<file path="src/rtl/tbcs_2_if.sv">
// Bus bundle for one 2-bit magnitude-comparator slice: operands, cascade
// inputs/outputs and the registered result with its qualifier.
interface tbcs_2_if;
    logic [1:0] a;
    logic [1:0] b;
    logic       e_in;
    logic       g_in;
    logic       in_valid;
    logic       eq_c;
    logic       gt_c;
    logic       eq;
    logic       gt;
    logic       lt;
    logic       out_valid;

    modport master (
        output a, b, e_in, g_in, in_valid,
        input  eq_c, gt_c, eq, gt, lt, out_valid
    );

    modport slave (
        input  a, b, e_in, g_in, in_valid,
        output eq_c, gt_c, eq, gt, lt, out_valid
    );
endinterface

</file>
<file path="src/rtl/tbcs_2.sv">
// Cascadable 2-bit unsigned magnitude-comparator slice. The cascade outputs are
// combinational; a qualified copy of the decision is registered with 1-cycle latency.
module tbcs_2 (
    input logic     clk,
    input logic     rst,
    tbcs_2_if.slave bus
);

    logic eq_c;
    logic gt_c;
    logic eq_d, eq_q;
    logic gt_d, gt_q;
    logic lt_d, lt_q;
    logic out_valid_d, out_valid_q;

    // A decided "greater" upstream dominates; a decided "less" upstream (e_in=0)
    // leaves both cascade outputs low, which downstream reads as "less".
    always_comb begin
        gt_c = bus.g_in | (bus.e_in & (bus.a > bus.b));
        eq_c = bus.e_in & ~bus.g_in & (bus.a == bus.b);

        eq_d        = eq_q;
        gt_d        = gt_q;
        lt_d        = lt_q;
        out_valid_d = 1'b0;
        if (bus.in_valid) begin
            eq_d        = eq_c;
            gt_d        = gt_c;
            lt_d        = ~eq_c & ~gt_c;
            out_valid_d = 1'b1;
        end
    end

    always_ff @(posedge clk) begin
        if (rst) begin
            eq_q        <= 1'b0;
            gt_q        <= 1'b0;
            lt_q        <= 1'b0;
            out_valid_q <= 1'b0;
        end else begin
            eq_q        <= eq_d;
            gt_q        <= gt_d;
            lt_q        <= lt_d;
            out_valid_q <= out_valid_d;
        end
    end

    assign bus.eq_c      = eq_c;
    assign bus.gt_c      = gt_c;
    assign bus.eq        = eq_q;
    assign bus.gt        = gt_q;
    assign bus.lt        = lt_q;
    assign bus.out_valid = out_valid_q;

endmodule

</file>
<file path="src/flat_wrapper.sv">
// flat-port wrapper written by rule: the top's interface ports become plain ports
module tbcs_2_flat 
  (clk, rst, bus_a, bus_b, bus_e_in, bus_g_in, bus_in_valid, bus_eq_c, bus_gt_c, bus_eq, bus_gt, bus_lt, bus_out_valid);
  tbcs_2_if bus_i ();
  input logic clk;
  input logic rst;
  input wire logic [$bits(bus_i.a)-1:0] bus_a;
  input wire logic [$bits(bus_i.b)-1:0] bus_b;
  input wire logic [$bits(bus_i.e_in)-1:0] bus_e_in;
  input wire logic [$bits(bus_i.g_in)-1:0] bus_g_in;
  input wire logic [$bits(bus_i.in_valid)-1:0] bus_in_valid;
  output wire logic [$bits(bus_i.eq_c)-1:0] bus_eq_c;
  output wire logic [$bits(bus_i.gt_c)-1:0] bus_gt_c;
  output wire logic [$bits(bus_i.eq)-1:0] bus_eq;
  output wire logic [$bits(bus_i.gt)-1:0] bus_gt;
  output wire logic [$bits(bus_i.lt)-1:0] bus_lt;
  output wire logic [$bits(bus_i.out_valid)-1:0] bus_out_valid;
  assign bus_i.a = bus_a;
  assign bus_i.b = bus_b;
  assign bus_i.e_in = bus_e_in;
  assign bus_i.g_in = bus_g_in;
  assign bus_i.in_valid = bus_in_valid;
  assign bus_eq_c = bus_i.eq_c;
  assign bus_gt_c = bus_i.gt_c;
  assign bus_eq = bus_i.eq;
  assign bus_gt = bus_i.gt;
  assign bus_lt = bus_i.lt;
  assign bus_out_valid = bus_i.out_valid;
  tbcs_2 u_core (.clk(clk), .rst(rst), .bus(bus_i));
endmodule
</file>
<file path="config.mk">
export PLATFORM = ihp-sg13g2
export DESIGN_NAME = tbcs_2_flat
export DESIGN_NICKNAME = d
export VERILOG_FILES = /design/src/rtl/tbcs_2_if.sv /design/src/rtl/tbcs_2.sv /design/src/flat_wrapper.sv
export SDC_FILE = /design/constraint.sdc
export NUM_CORES = 1
export LEC_CHECK = 0
export BUFFER_PORTS_ARGS = -buffer_cell sg13g2_buf_4
export CORE_AREA = 22 22 85 88
export CTS_CLUSTER_SIZE = 6
export DETAILED_ROUTE_END_ITERATION = 12
export DIE_AREA = 0 0 107 110
export SLEW_MARGIN = 25
export SYNTH_ARGS = -nofsm -noshare
export SYNTH_HDL_FRONTEND = slang
export SYNTH_SLANG_ARGS = --single-unit
</file>
<file path="constraint.sdc">
create_clock -name clk -period 0.8 [get_ports clk]
set_input_delay 0.04 -clock clk [delete_from_list [all_inputs] [get_ports clk]]
set_output_delay 0.04 -clock clk [all_outputs]
set_load 0.01 [all_outputs]
</file>
==> summary.txt <==
Max-cap viol count: 0
Htree depth: 1
# rows: 17
Hold-fix buffers, CTS: 0
Initial Utilization: 10.4%
CTS tree: built
Io pins: 15
Clk root buf: buf_2
Clk sink count: 4
WL Metal3: 724 um
Worst hold path type: in -> reg
Metal4 Wirelength: 16 um
Power Total: 0.488 mW
Total track usage: 1.55%
Reg2Reg Setup Slack: 0.30 ns
Setup WS post-layout: 0.224 ns
Clk slew on worst S/H paths: 0.03 ns
Post-CTS sizing: 0
Least-Margin Pin Slew: 0.149 ns
Outcome: completed
WL per Instance: 23.3 um
Die height: 110 um
Die area: 0.0118 mm^2
Post-CTS Setup Inserts: 0
Tap Cells: 0
Tmin final: 0.576 ns
Fmax: 1740 MHz
Critical path endpoint category: output port
Wire length on Metal2: 378 um
Multi-input logic area: 207 um^2
Fin Setup TNS: 0 ns
Sequential-to-total area share from yosys stat: 46.6%
Startpoint types: input pin
Slew Viols, Final: 0
Slew margin rel.: 94.0%
Worst Skew: 0 ns
Synth Cell Area: 421 um^2
Tcrit/Tclk final: 72.0%
Count of cell types in the netlist: 14
Seq cells post-synth: 4
CTS Buf Count: 3
DRT Pass-1 Iters: 4
Area delta synth->final: 59.9%
First-pass GRT wire length: 1.79 mm
Critical Path RT: 0.76 ns
CP Data Arrival Time: 0.54 ns
Diodes inserted: 0
Largest net degree at the start of global routing: 8
Routability cong.: 0.531
Initial antenna violation count: 0
Post-Synthesis Cells: 28
Area of the core: 0.00404 mm^2
Reg area: 196 um^2
Drt initial violations: 14
Final setup violation count: 0
Vias per inst: 5.21
RSZ-0062 raised after global routing: no
Port Buffers: 14
Mean Syn Cell Area: 15.0 um^2
Wirelength, routed: 1.12 mm
Max-fanout violation count: 0
Pwr Density: 726 mW/mm^2
Layout cell share with drive strength beyond 1: 37.5%
Global route overflow: 0
Clock tree buffer depth: 2
HPWL Detailed: 980 um
Synthesis Warnings: 1
Skew-Pair Late Insertion Delay: 0.13 ns
Post-place setup slack: 0.0944 ns
Fill cells: 303
Via count: 250
Die W: 107 um
Antenna-violating nets left: 0
CP Class: in -> out
Vias in the first global route: 266
Fin nets: 59
Post-route DRC: 0
Worst VDD drop: 0.00124 V
Final hold vios: 0
Crit-path max FO: 2
Leak Pwr: 214 nW
## stage by stage
step	instances	util, %	area, um^2	hold slack [ns]
final	48	16.7	673	0.0393
after global routing	48	16.7	673	0.0390
after CTS	48	16.7	673	0.0392
after detailed placement	45	16.0	646	0.185
after global placement	45	16.0	646	0.181
after floorplan	31	-	443	0.0927
## cell usage after synthesis
cell | n | share of area, %
a21oi_1 | 3 | 6.5
and2_1 | 1 | 2.2
and4_2 | 1 | 3.9
dfrbpq_1 | 4 | 47
inv_1 | 2 | 2.6
nand2_1 | 1 | 1.7
nand2b_1 | 1 | 2.2
nand3_1 | 2 | 4.3
nand4_1 | 1 | 2.6
nor2_1 | 1 | 1.7
nor2b_1 | 6 | 13
o21ai_1 | 2 | 4.3
tiehi | 1 | 1.7
xnor2_1 | 2 | 6.9
## state kept, by name, indices dropped and copies added, names as in the netlist
name,count
u_core.bus.eq,1
u_core.bus.gt,1
u_core.bus.lt,1
u_core.bus.out_valid,1
## cells by family (layout without fill, tap and decap cells)
logic type	after synthesis	in the layout	synth area share, %
compound gates	5	5	10.8
xor+xnor	2	2	6.90
buf+inv	2	19	2.59
flops	4	4	46.6
other cells	1	4	1.72
simple gates	14	14	31.5
## placed cells by master (no fill, tap or decap), drive strengths merged
master / instances
buf: 17
nor2b: 6
dfrbpq: 4
tiehi: 4
a21oi: 3
inv: 2
xnor2: 2
o21ai: 2
nand3: 2
and4: 1
and2: 1
nand2: 1
nand2b: 1
nand4: 1
nor2: 1
## power breakdown
group | switching [mW] | internal [mW]
Combinational | 0.0327 | 0.0488
Clock | 0.0493 | 0.0730
Sequential | 0.00285 | 0.282
Total | 0.0848 | 0.403
## layout make-up
cell class	instances	area share [%]
multi-input combinational	21	30.7
timing repair buffer	14	30.2
sequential	4	29.1
tie	4	4.31
clock buffer	3	4.04
inverter	2	1.62
## path summary, 6_finish.rpt
path,endpoint,depth (start not counted),startpoint
hold reg to reg,u_core.bus.lt$_SDFFE_PP0P_,2,u_core.bus.lt$_SDFFE_PP0P_
setup / recovery,bus_eq_c,4,bus_b[0]
hold / removal,u_core.bus.lt$_SDFFE_PP0P_,2,rst
setup reg to reg,u_core.bus.eq$_SDFFE_PP0P_,3,u_core.bus.eq$_SDFFE_PP0P_
## worst max-delay path: stages
cell,delay [ns]
buf_4,0.07
xnor2_1,0.10
and4_2,0.22
buf_4,0.10
## layer usage
layer	up-vias	GRT usage, %	share of wire [%]
Metal1	132	-	-
Metal2	114	2.94	34
Metal3	4	3.22	65
Metal4	0	0	1.4
Metal5	-	0	0
No activity file was read; power rests on OpenSTA's default activity.
